### src/rtl/alu_mul_seq.sv
// alu_mul_seq: unsigned shift-add multiplier that borrows the shared ALU adder via req/gnt.
// Define MULSEQ_EARLY_EXIT_EN to finish as soon as no multiplier bits remain.
module alu_mul_seq #(
    parameter int N = 32
) (
    input  logic         clk,
    input  logic         rst_n,
    input  logic         start,
    input  logic [N-1:0] mcand,
    input  logic [N-1:0] mplr,
    output logic         busy,
    output logic         done,
    output logic [N-1:0] prod_hi,
    output logic [N-1:0] prod_lo,
    output logic         alu_req,
    input  logic         alu_gnt,
    output logic [N-1:0] alu_a,
    output logic [N-1:0] alu_b,
    output logic [4:0]   alu_fn,
    input  logic [N-1:0] alu_r
);

    localparam int          CW     = $clog2(N) + 1;
    localparam logic [4:0]  FN_ADD = 5'b00001;

    typedef enum logic [1:0] {
        S_IDLE,
        S_RUN,
        S_DONE
    } state_t;

    state_t         state_q, state_d;
    logic [N-1:0]   acc_q, acc_d;
    logic [N-1:0]   lo_q, lo_d;
    logic [N-1:0]   mc_q, mc_d;
    logic [N-1:0]   mp_q, mp_d;
    logic [CW-1:0]  cnt_q, cnt_d;
    logic [N-1:0]   prod_hi_q, prod_hi_d;
    logic [N-1:0]   prod_lo_q, prod_lo_d;
    logic           carry;
    logic           iter_en;
`ifdef MULSEQ_EARLY_EXIT_EN
    logic [CW-1:0]  shamt;
`endif

    // NOTE: every signal written here gets a default first, so no path can infer a latch.
    always_comb begin
        state_d   = state_q;
        acc_d     = acc_q;
        lo_d      = lo_q;
        mc_d      = mc_q;
        mp_d      = mp_q;
        cnt_d     = cnt_q;
        prod_hi_d = prod_hi_q;
        prod_lo_d = prod_lo_q;
        busy      = 1'b0;
        done      = 1'b0;
        alu_req   = 1'b0;
        alu_a     = '0;
        alu_b     = '0;
        alu_fn    = '0;
        carry     = 1'b0;
        iter_en   = 1'b0;
`ifdef MULSEQ_EARLY_EXIT_EN
        shamt     = CW'(N) - cnt_q;
`endif

        unique case (state_q)
            S_IDLE: begin
                if (start) begin
                    mc_d    = mcand;
                    mp_d    = mplr;
                    acc_d   = '0;
                    lo_d    = '0;
                    cnt_d   = '0;
                    state_d = S_RUN;
                end
            end

            S_RUN: begin
                busy = 1'b1;
`ifdef MULSEQ_EARLY_EXIT_EN
                // Remaining iterations would only shift in zeros; collapse them into one shift.
                if (mp_q == '0) begin
                    {acc_d, lo_d} = {acc_q, lo_q} >> shamt;
                    cnt_d         = CW'(N);
                    state_d       = S_DONE;
                end else
`endif
                if (mp_q[0]) begin
                    alu_req = 1'b1;
                    alu_a   = acc_q;
                    alu_b   = mc_q;
                    alu_fn  = FN_ADD;
                    if (alu_gnt) begin
                        // The ALU is only N bits wide; a wrapped sum reveals the carry-out.
                        carry         = (alu_r < acc_q);
                        {acc_d, lo_d} = {carry, alu_r, lo_q[N-1:1]};
                        iter_en       = 1'b1;
                    end
                end else begin
                    {acc_d, lo_d} = {1'b0, acc_q, lo_q[N-1:1]};
                    iter_en       = 1'b1;
                end

                if (iter_en) begin
                    mp_d  = mp_q >> 1;
                    cnt_d = cnt_q + 1'b1;
                    if (cnt_d == CW'(N)) begin
                        state_d = S_DONE;
                    end
                end
            end

            S_DONE: begin
                busy    = 1'b1;
                done    = 1'b1;
                state_d = S_IDLE;
            end

            default: begin
                state_d = S_IDLE;
            end
        endcase

        // Product outputs move only when the final iteration lands.
        if (state_q == S_RUN && state_d == S_DONE) begin
            prod_hi_d = acc_d;
            prod_lo_d = lo_d;
        end
    end

    // NOTE: sequential state uses non-blocking assignments so all registers update together.
    always_ff @(posedge clk or negedge rst_n) begin
        if (!rst_n) begin
            state_q   <= S_IDLE;
            acc_q     <= '0;
            lo_q      <= '0;
            mc_q      <= '0;
            mp_q      <= '0;
            cnt_q     <= '0;
            prod_hi_q <= '0;
            prod_lo_q <= '0;
        end else begin
            state_q   <= state_d;
            acc_q     <= acc_d;
            lo_q      <= lo_d;
            mc_q      <= mc_d;
            mp_q      <= mp_d;
            cnt_q     <= cnt_d;
            prod_hi_q <= prod_hi_d;
            prod_lo_q <= prod_lo_d;
        end
    end

    assign prod_hi = prod_hi_q;
    assign prod_lo = prod_lo_q;

endmodule
### config.mk
export PLATFORM = ihp-sg13g2
export DESIGN_NAME = alu_mul_seq
export DESIGN_NICKNAME = d
export VERILOG_FILES = /design/src/rtl/alu_mul_seq.sv
export SDC_FILE = /design/constraint.sdc
export NUM_CORES = 1
export LEC_CHECK = 0
export BUFFER_PORTS_ARGS = -buffer_cell sg13g2_buf_2
export CORE_ASPECT_RATIO = 0.5
export CORE_MARGIN = 22
export CORE_UTILIZATION = 49
export CTS_CLUSTER_SIZE = 8
export DETAILED_ROUTE_END_ITERATION = 6
export GPL_TIMING_DRIVEN = 0
export PLACE_DENSITY = 0.78
export SLEW_MARGIN = 20
export SYNTH_ARGS = -nofsm -noshare
export SYNTH_HDL_FRONTEND = slang
export SYNTH_SLANG_ARGS = --single-unit
### constraint.sdc
create_clock -name clk -period 1.3 [get_ports clk]
set_clock_uncertainty 0.1 [all_clocks]
set_input_delay 0.065 -clock clk [delete_from_list [all_inputs] [get_ports clk]]
set_output_delay 0.065 -clock clk [all_outputs]
set_load 0.02 [all_outputs]
==> results of run 1 <==
==> power groups by stage <==
stage / combinational (mW) / sequential (mW) / clock (mW)
after floorplan: 3.69 / 13.0 / 0
after global placement: 6.06 / 12.8 / 0
after detailed placement: 6.47 / 12.9 / 0
after CTS: 9.27 / 12.8 / 5.60
after global routing: 12.2 / 13.4 / 5.99
final: 11.8 / 13.3 / 5.83
==> area by class of cell <==
cell class | count | area, sq um | share of cell area [%]
Clock inverter | 8 | 43.5 | 0.159
Clock buffer | 49 | 1500 | 5.51
Inverter | 52 | 288 | 1.06
Buffer | 54 | 1470 | 5.40
Sequential cell | 200 | 9820 | 35.9
Multi-Input combinational cell | 582 | 6370 | 23.3
Timing Repair Buffer | 493 | 7780 | 28.5
Tie cell | 4 | 29.0 | 0.106
==> what timing repair did <==
item                       CTS  global route
gates resized for setup    263           188
pin swaps                   90            40
gates cloned                 0             0
hold endpoints to repair   130             0
hold buffers                97             0
setup endpoints to repair  258           258
setup buffers               41            43
==> metrics by stage <==
step	area, sq um	TNS [ps]	power [mW]
6_report	27300	-54300	30.9
5_1_grt	27300	-65970	31.6
4_1_cts	25900	-30390	27.7
3_5_place_dp	19800	-108590	19.3
3_3_place_gp	19200	-299600	18.9
2_1_floorplan	17100	-35.3	16.7
==> worst max path at each step <==
stage / end / slack, ps / depth (start not counted) / start
CTS: alu_a[19] / -250 / 9 / state_q[0]
global placement: prod_hi[16] / -1510 / 1 / rst_n
finish: cnt_q[2] / -380 / 12 / state_q[0]
global route: acc_q[31] / -410 / 11 / state_q[0]
detailed placement: prod_lo[25] / -840 / 10 / cnt_q[1]
floorplan: prod_hi[0] / -6 / 8 / cnt_q[0]
==> logic make-up after synthesis <==
group | Yosys count | share of synthesized area [%]
AND/OR/NAND/NOR | 309 | 15.2
flip-flops | 200 | 57.3
AO/OA/AOI/OAI | 195 | 12.2
buffers and inverters | 115 | 7.30
multiplexers | 65 | 6.90
XOR/XNOR | 13 | 1.10
other | 1 | 0.0424
==> critical path, stage by stage, from the launching register on <==
cell	delay (ps)
dfrbpq_2	190
buf_2	90
buf_8	90
nor3_2	120
buf_4	160
nor2_2	50
buf_8	90
buf_16	80
buf_16	70
buf_16	70
buf_16	80
o21ai_1	200
o21ai_1	140
==> cells in the final DEF (no fill, tap or decap), types with 4 or more instances in the layout <==
master,Yosys,layout
buf_4,10,8
buf_1,28,86
nand2_1,104,57
o21ai_1,51,51
dfrbpq_2,0,10
inv_1,51,59
buf_2,9,197
dlygate4sd3_1,0,97
buf_16,7,80
nor2b_1,15,15
and2_1,99,71
tielo,1,4
xor2_1,9,9
a21oi_2,29,33
nor2_2,3,9
nand3b_1,4,4
mux2_1,65,65
a21oi_1,41,37
nand2b_1,24,24
and2_2,0,28
nand2_2,0,47
nand3_1,7,7
a221oi_1,5,5
xnor2_1,4,4
dfrbpq_1,200,190
buf_8,9,128
nor2_1,36,30
a22oi_1,68,68
==> metal layers <==
layer | vias up | global-route usage, % | wire length [microns]
Metal1 | 4271 | - | -
Metal2 | 5421 | 36.8 | 33300
Metal3 | 1141 | 15.8 | 23600
Metal4 | 37 | 2.22 | 11100
Metal5 | - | 0.0380 | 250
==> state kept, by name (all words and copies together) (netlist names) <==
name	flops
cnt_q	6
mp_q	32
acc_q	32
prod_lo	32
lo_q	32
mc_q	32
state_q	2
prod_hi	32
==> impl_results.md, run 1 <==
* Outcome: finished, violations left
* Failing checks: fanout limit, setup timing
* Power Dens Cells at 1130 nW/um^2
* Top-count cell post-synth: dfrbpq_1
* CTS sink count at 200
* Fillers at 832
* Initial drt markers at 1060
* Sequential power share at 43.0%
* Combinational share of power at 38.1%
* Pin count of the biggest net entering global routing at 17
* Max-slew violations at 0
* Reg2Reg Setup Slack at -380 ps
* Ys flop type: dfrbpq_1
* Synth Area per Inst at 19.0 sq um
* Max frequency at 0.595 GHz
* Post-synth top cells: dfrbpq_1 (200), nand2_1 (104), and2_1 (99)
* Post-route setup slack at -380 ps
* Data arrival time of the worst path at 1820 ps
* GRT overflow at 0
* Worst-path fanout max at 7
* Die ar. at 54300 sq um
* # DRC at 0
* Inserted Clock Buffers at 49
* Worst Max-Slew Pin Slew at 293 ps
* P_sw at 9.34 mW
* Nets at 1536
* Slew HR at 88.3%
* Worst hold margin at 104 ps
* Total number of vias at 10.9k
* Vias in the first global route at 9703
* WHS Endpoint: acc_q[0]
* Post-Layout Cell Count at 1442
* Port Buffers at 231
* Clock Pin Slew Worst Setup and Hold Paths at 30 ps
* Ys Warns at 1
* Worst hold path depth at 5
* IO Pins at 236
* Hold path startpoint: alu_gnt
* Final Hold Fails at 0
* CTS tree: built
* Unrepaired setup endpoints after global routing: yes
* DR pass1 iterations at 4
* P_leak at 844 nW
* Capturing point of the worst reg2reg path: cnt_q[2]
* Reg-to-Reg Start: state_q[0]
* H-Tree Depth at 5
* Root Driver: buf_8
* Cell Area, Synth at 17100 sq um
* Register area share after synthesis at 57.3%
* Dpl cells at 1218
* Tapcell count at 0
* Placement row count at 34
* Fin crit share at 129%
* Worst setup EP type: flip-flop
* Area leader, netlist: dfrbpq_1
* Max clock buf depth at 3
* Critical Path Start Type: flip-flop
* FF-to-FF path depth at 12
* Worst skew pair latency at 380 ps
* Max-fanout violation count at 1
* Worst Path Required at 1440 ps
* N_diodes at 0
* Hold Crit Class: input port to flip-flop
* First-pass GRT wire length at 80.2 mm
* Die W at 308 microns
* Post-route ant nets at 0
* Vias per cell at 7.54
* Layout cell share with drive strength beyond 1 at 38.0%
* Clk pwr share at 18.9%
* Minimum clock period at 1680 ps
* Synth top area share at 57.3%
* Area contributors post-synth: dfrbpq_1 (57%), mux2_1 (6.9%), and2_1 (5.3%)
* Die height at 176 microns
* RePlAce Congestion at 0.478
* Hpwl dp at 30.7 mm
* Final WL at 68.2 mm
* Post-Syn Instances at 898
* Max_cap viols at 0
* Max IR drop VDD at 12.4 mV
* Switching Share at 30.3%
* Register bit total from synthesis at 200
* Worst slack at placement at -842 ps
* Setup Crit Path Kind: flip-flop to flip-flop
* Internal power at 21.5 mW
* Count of different cell masters after synthesis at 32
* Initial Util at 50.4%
* Mean routed wirelength per cell at 47.3 microns
* Total track usage at 13.0%
* Area delta synth->final at 59.7%
* Initial antenna violation count at 0
* Final setup viols at 258
* Utilization after layout at 80.5%
* Core Area at 33900 sq um
(Power assumes the default switching activity.)
==> run 2: changes to the inputs <==
--- a/config.mk
+++ b/config.mk
@@ -13,6 +13,7 @@
 export DETAILED_ROUTE_END_ITERATION = 6
 export GPL_TIMING_DRIVEN = 0
 export PLACE_DENSITY = 0.78
+export SETUP_SLACK_MARGIN = 0.02
 export SLEW_MARGIN = 20
 export SYNTH_ARGS = -nofsm -noshare
 export SYNTH_HDL_FRONTEND = slang
==> impl_results.md, run 2 (same netlist as run 1, synthesis figures left out) <==
* Fin area at 27300 sq um (about the same)
* Slew HR at 87.6% (-0.67 points)
* Reg2Reg Setup Slack at -380 ps (about the same)
* Leading cell types in the layout, fill and taps excluded: buf_2 (201), dfrbpq_1 (185), buf_8 (128)
* Tot Pwr at 30.8 mW (-0.31%)
* Clock Pin Slew Worst Setup and Hold Paths at 40 ps (about the same)
* Worst-path fanout max at 4 (-3)
* Capturing point of the worst reg2reg path: state_q[0]
* Fin crit share at 129% (+0.24 points)
* Vias per cell at 7.63 (+1.2%)
* Worst slack at placement at -832 ps (+9.66 ps)
* Max frequency at 0.594 GHz (-0.19%)
* RePlAce Congestion at 0.477 (-0.21%)
* Post-route ant nets at 0 (unchanged)
* DR pass1 iterations at 5 (+1)
* Reg area at 9820 sq um (about the same)
* Pin count of the biggest net entering global routing at 17 (unchanged)
* Tapcell count at 0 (unchanged)
* Commonest non-fill, non-tap cell in the layout: buf_2
* First-pass GRT wire length at 84.3 mm (+5.2%)
* Worst setup EP type: flip-flop
* Max clock buf depth at 3 (unchanged)
* CTS sink count at 200 (unchanged)
* IO Pins at 236 (unchanged)
* Failing checks: fanout limit, setup timing
* Placement row count at 34 (unchanged)
* Total number of vias at 11.0k (+1.4%)
* CTS tree: built
* Max-slew violations at 0 (unchanged)
* Area after DPL at 19800 sq um (about the same)
* Vias in the first global route at 9939 (+2.4%)
* Data arrival time of the worst path at 1850 ps (+30 ps)
* GRT overflow at 0 (unchanged)
* Worst Max-Slew Pin Slew at 310 ps (+16.8 ps)
* Multi-input gate area at 6330 sq um (-0.54%)
* Initial Util at 50.4% (unchanged)
* Post-route setup slack at -383 ps (-3.13 ps)
* Total track usage at 13.9% (+0.84 points)
* Port Buffers at 231 (unchanged)
* Max IR drop VDD at 14.4 mV (+16%)
* Setup Crit Path Kind: flip-flop to flip-flop
* Critical Path Start Type: flip-flop
* Power Dens Cells at 1130 nW/um^2 (-0.23%)
* Final WL at 68.6 mm (+0.63%)
* Mean routed wirelength per cell at 47.5 microns (+0.43%)
* Unrepaired setup endpoints after global routing: yes
* Worst skew pair latency at 400 ps (+20 ps)
* Max-fanout violation count at 1 (unchanged)
* Die ar. at 54300 sq um (unchanged)
* Initial antenna violation count at 0 (unchanged)
* Layout cell share with drive strength beyond 1 at 38.3% (+0.27 points)
* Die height at 176 microns (unchanged)
* Post-Layout Cell Count at 1445 (+0.21%)
* Root Driver: buf_8
* Final setup viols at 243 (-5.8%)
* Minimum clock period at 1680 ps (+3.13 ps)
* Area delta synth->final at 59.5% (about the same)
* Inserted Clock Buffers at 49 (unchanged)
* Hpwl dp at 30.6 mm (-0.41%)
* Reg-to-Reg Start: cnt_q[3]
* N_diodes at 0 (unchanged)
* P_leak at 841 nW (-0.39%)
* FF-to-FF path depth at 13 (+1)
* H-Tree Depth at 5 (unchanged)
* Die W at 308 microns (unchanged)
* Worst Path Required at 1470 ps (+30 ps)
* Dpl cells at 1217 (-0.082%)
* Outcome: finished, violations left
* Nets at 1539 (+0.20%)
* Max_cap viols at 0 (unchanged)
* # DRC at 0 (unchanged)
* Core Area at 33900 sq um (unchanged)
* Initial drt markers at 1301 (+23%)
* Hold Crit Class: input port to asynchronous set/reset pin
* Final Hold Fails at 0 (unchanged)
* Fillers at 845 (+1.6%)
[run 2: cell count changes in the layout (fill, tap and decap cells not counted), moves of 5 or more]
cell      previous run  this run
dfrbpq_1           190       185
buf_4                8        15
nand2_1             57        72
dfrbpq_2            10        15
buf_1               86        80
nand2_2             47        32
[run 2: critical path: stages, from the launching register on]
cell,delay (ps)
dfrbpq_2,210
and4_1,190
and2_1,130
nand4_1,160
buf_1,120
buf_1,80
buf_1,80
buf_1,80
buf_1,70
buf_2,70
buf_1,90
buf_1,70
inv_1,50
nor3_1,70
[run 2: area by class of cell]
type / instances / share of cell area, %
Sequential cell: 200 / 36.0
Timing Repair Buffer: 499 / 29.0
Tie cell: 4 / 0.106
Multi-Input combinational cell: 582 / 23.2
Inverter: 52 / 1.06
Buffer: 51 / 4.92
Clock buffer: 49 / 5.51
Clock inverter: 8 / 0.160
[run 2: metal layers]
metal,routed length [microns],GRT usage [%]
Metal2,32700,38.8
Metal3,22700,16.7
Metal4,13000,2.83
Metal5,276,0
[run 2: how the worst max path moves through the flow]
stage	startpoint	depth (start not counted)	slack, ps	endpoint
after global placement	rst_n	1	-1480	prod_hi[17]
final	cnt_q[3]	13	-380	state_q[0]
after global routing	cnt_q[3]	13	-440	state_q[0]
after CTS	cnt_q[0]	16	-230	state_q[0]
after floorplan	cnt_q[0]	8	-6	prod_hi[0]
after detailed placement	cnt_q[0]	11	-830	prod_lo[11]
[run 2: where the power goes]
part	internal [mW]	switching (mW)
Sequential	11.9	1.47
Clock	3.68	2.21
Combinational	5.91	5.65
Total	21.4	9.34
[run 2: through the flow]
step | util, % | hold slack (ps) | TNS (ps)
3_3_place_gp | 56.6 | 155 | -296190
3_5_place_dp | 58.5 | 155 | -101990
6_report | 80.4 | 31.6 | -52810
2_1_floorplan | - | 62.0 | -35.3
4_1_cts | 77.6 | 15.0 | -25130
5_1_grt | 80.4 | 29.1 | -63970
[run 2: what timing repair did]
item	4_1_cts	5_1_grt
gates resized for setup	330	129
pin swaps	90	34
hold endpoints to repair	130	0
cloned	0	0
endpoints found under the setup margin	257	260
hold buffers	97	0
setup buffers	63	30
==> run 3: changes to the inputs <==
--- a/config.mk
+++ b/config.mk
@@ -6,7 +6,6 @@
 export NUM_CORES = 1
 export LEC_CHECK = 0
 export BUFFER_PORTS_ARGS = -buffer_cell sg13g2_buf_2
-export CORE_ASPECT_RATIO = 0.5
 export CORE_MARGIN = 22
 export CORE_UTILIZATION = 49
 export CTS_CLUSTER_SIZE = 8
==> impl_results.md, run 3 (same netlist as run 1, synthesis figures left out) <==
* P_sw at 7.68 mW (-18%)
* Initial drt markers at 560 (-57%)
* Max-fanout violation count at 1 (unchanged)
* Die W at 231 microns (-25%)
* Vias in the first global route at 9053 (-8.9%)
* Total number of vias at 8970 (-19%)
* Metal4 GRT Util at 0.531% (-2.3 points)
* CTS tree: built
* Worst Path Required at 1440 ps (-30 ps)
* Core Area at 34600 sq um (+1.9%)
* IO Pins at 236 (unchanged)
* Post-route setup slack at -280 ps (+103 ps)
* Unrepaired setup endpoints after global routing: yes
* Minimum clock period at 1580 ps (-103 ps)
* Nets at 1543 (+0.26%)
* Worst setup EP type: flip-flop
* Sequential power share at 44.0% (+0.7 points)
* Placement row count at 49 (+44%)
* Initial Util at 49.5% (-0.95 points)
* Leading cell types in the layout, fill and taps excluded: buf_2 (198), dfrbpq_1 (185), buf_8 (119)
* Hpwl dp at 29.8 mm (-2.4%)
* GRT busiest layer: Metal2
* Tapcell count at 0 (unchanged)
* Mean routed wirelength per cell at 33.7 microns (-29%)
* Metal3 Usage GRT at 16.3% (-0.42 points)
* Switching Share at 26.0% (-4.3 points)
* First-pass GRT wire length at 68.6 mm (-19%)
* RePlAce Congestion at 0.579 (+21%)
* Layout cell share with drive strength beyond 1 at 35.3% (-3.0 points)
* Max-slew violations at 0 (unchanged)
* Fin crit share at 122% (-7.9 points)
* Final setup viols at 215 (-12%)
* Metal2 GRT Util at 29.1% (-9.7 points)
* Final Hold Fails at 0 (unchanged)
* Pin count of the biggest net entering global routing at 17 (unchanged)
* Post-Layout Cell Count at 1449 (+0.28%)
* Slew HR at 88.9% (+1.2 points)
* Max IR drop VDD at 18.4 mV (+28%)
* Worst-path fanout max at 8 (+4)
* Power Dens Cells at 1070 nW/um^2 (-5.2%)
* Initial antenna violation count at 0 (unchanged)
* Clk pwr share at 19.1% (about the same)
* N_diodes at 0 (unchanged)
* Final WL at 48.8 mm (-29%)
* Fillers at 1144 (+35%)
* Area delta synth->final at 61.3%
* Post-route ant nets at 0 (unchanged)
* Hold Crit Class: input port to flip-flop
* Worst skew pair latency at 380 ps (-20 ps)
* Worst Max-Slew Pin Slew at 279 ps (-31.2 ps)
* Vias per cell at 6.19 (-19%)
* # DRC at 0 (unchanged)
* Combinational share of power at 37.0% (-0.6 points)
* H-Tree Depth at 5 (unchanged)
* Worst hold margin at 63.3 ps (+31.7 ps)
* Internal power at 21.8 mW (+1.7%)
* CTS sink count at 200 (unchanged)
* Failing checks: fanout limit, setup timing
* Max_cap viols at 0 (unchanged)
* Setup Crit Path Kind: flip-flop to flip-flop
* Die ar. at 53300 sq um (-1.8%)
* Data arrival time of the worst path at 1720 ps (-130 ps)
* Outcome: finished, violations left
* Clock Pin Slew Worst Setup and Hold Paths at 30 ps (about the same)
* Root Driver: buf_8
* Critical Path Start Type: flip-flop
* Total track usage at 11.1% (-2.8 points)
* Dpl cells at 1218 (+0.082%)
* Tot Pwr at 29.5 mW (-4.2%)
* DR pass1 iterations at 5 (unchanged)
* Die height at 231 microns (+31%)
* Max clock buf depth at 3 (unchanged)
* Commonest non-fill, non-tap cell in the layout: buf_2
* Port Buffers at 231 (unchanged)
* Max frequency at 0.633 GHz (+6.5%)
* Inserted Clock Buffers at 49 (unchanged)
* GRT overflow at 0 (unchanged)
* P_leak at 820 nW (-2.5%)
run 3: cell types whose count changed in the layout (fill, tap and decap cells not counted), moves of 3 or more:
cell     before  now
buf_8       128  119
buf_16       78   94
and2_1       72   83
buf_4        15    6
nor2b_1      11   15
buf_2       201  198
nor2b_2       5    1
nor2_1       27   36
buf_1        80   88
nor2_2       12    3
nand2_2      32   22
nand2_1      72   82
and2_2       27   16
run 3: metrics by stage:
stage	cell area, sq um	setup TNS [ps]	utilization (%)	setup WS, ps
global route	27600	-48150	79.8	-343
detailed placement	19800	-119230	57.4	-895
finish	27600	-33060	79.8	-280
global placement	19200	-319800	55.6	-1550
floorplan	17100	-35.3	-	-5.88
CTS	26300	-35760	76.2	-256
run 3: layer usage:
metal | vias to the layer above | wire [microns]
Metal3 | 335 | 19300
Metal1 | 4285 | -
Metal5 | - | 47
Metal4 | 4 | 2570
Metal2 | 4346 | 26900
run 3: power groups by stage:
stage	clock, mW	combinational [mW]	sequential [mW]
6_report	5.63	10.9	13.0
5_1_grt	5.91	11.6	13.1
4_1_cts	5.62	9.68	12.8
3_5_place_dp	0	6.41	12.9
3_3_place_gp	0	6.03	12.9
2_1_floorplan	0	3.69	13.0
run 3: final timing paths:
path	slack, ps	from	to	cells after the start
worst max register to register	-280	cnt_q[3]	prod_hi[14]	10
worst min-delay path	60	start	mc_q[31]	6
worst max-delay path	-280	cnt_q[3]	prod_hi[14]	10
worst min register to register	180	mp_q[17]	mp_q[17]	2
min in group asynchronous	110	rst_n	prod_hi[24]	3
max in group asynchronous	130	rst_n	mc_q[30]	7
run 3: worst max-delay path, cell delays in order, from the launching register on:
cell,delay (ps)
dfrbpq_2,200
and4_1,190
and2_1,120
buf_1,80
nand4_1,160
nor2_2,100
buf_8,110
buf_16,80
buf_16,70
buf_16,70
mux2_1,160
run 3: cell type report:
type	count	area [sq um]	area share (%)
timing repair buffer	501	8170	29.6
clock inverter	8	43.5	0.158
inverter	52	288	1.05
buffer	53	1520	5.50
clock buffer	49	1500	5.45
multi-input combinational	582	6210	22.5
sequential	200	9820	35.6
tie	4	29.0	0.105
run 3: repair_timing:
action                                  4_1_cts  5_1_grt
setup buffers                                58       38
endpoints found under the setup margin      265      266
resized for setup                           286      152
endpoints found under the hold margin       129        0
pin swaps                                    94       55
hold buffers                                 99        0
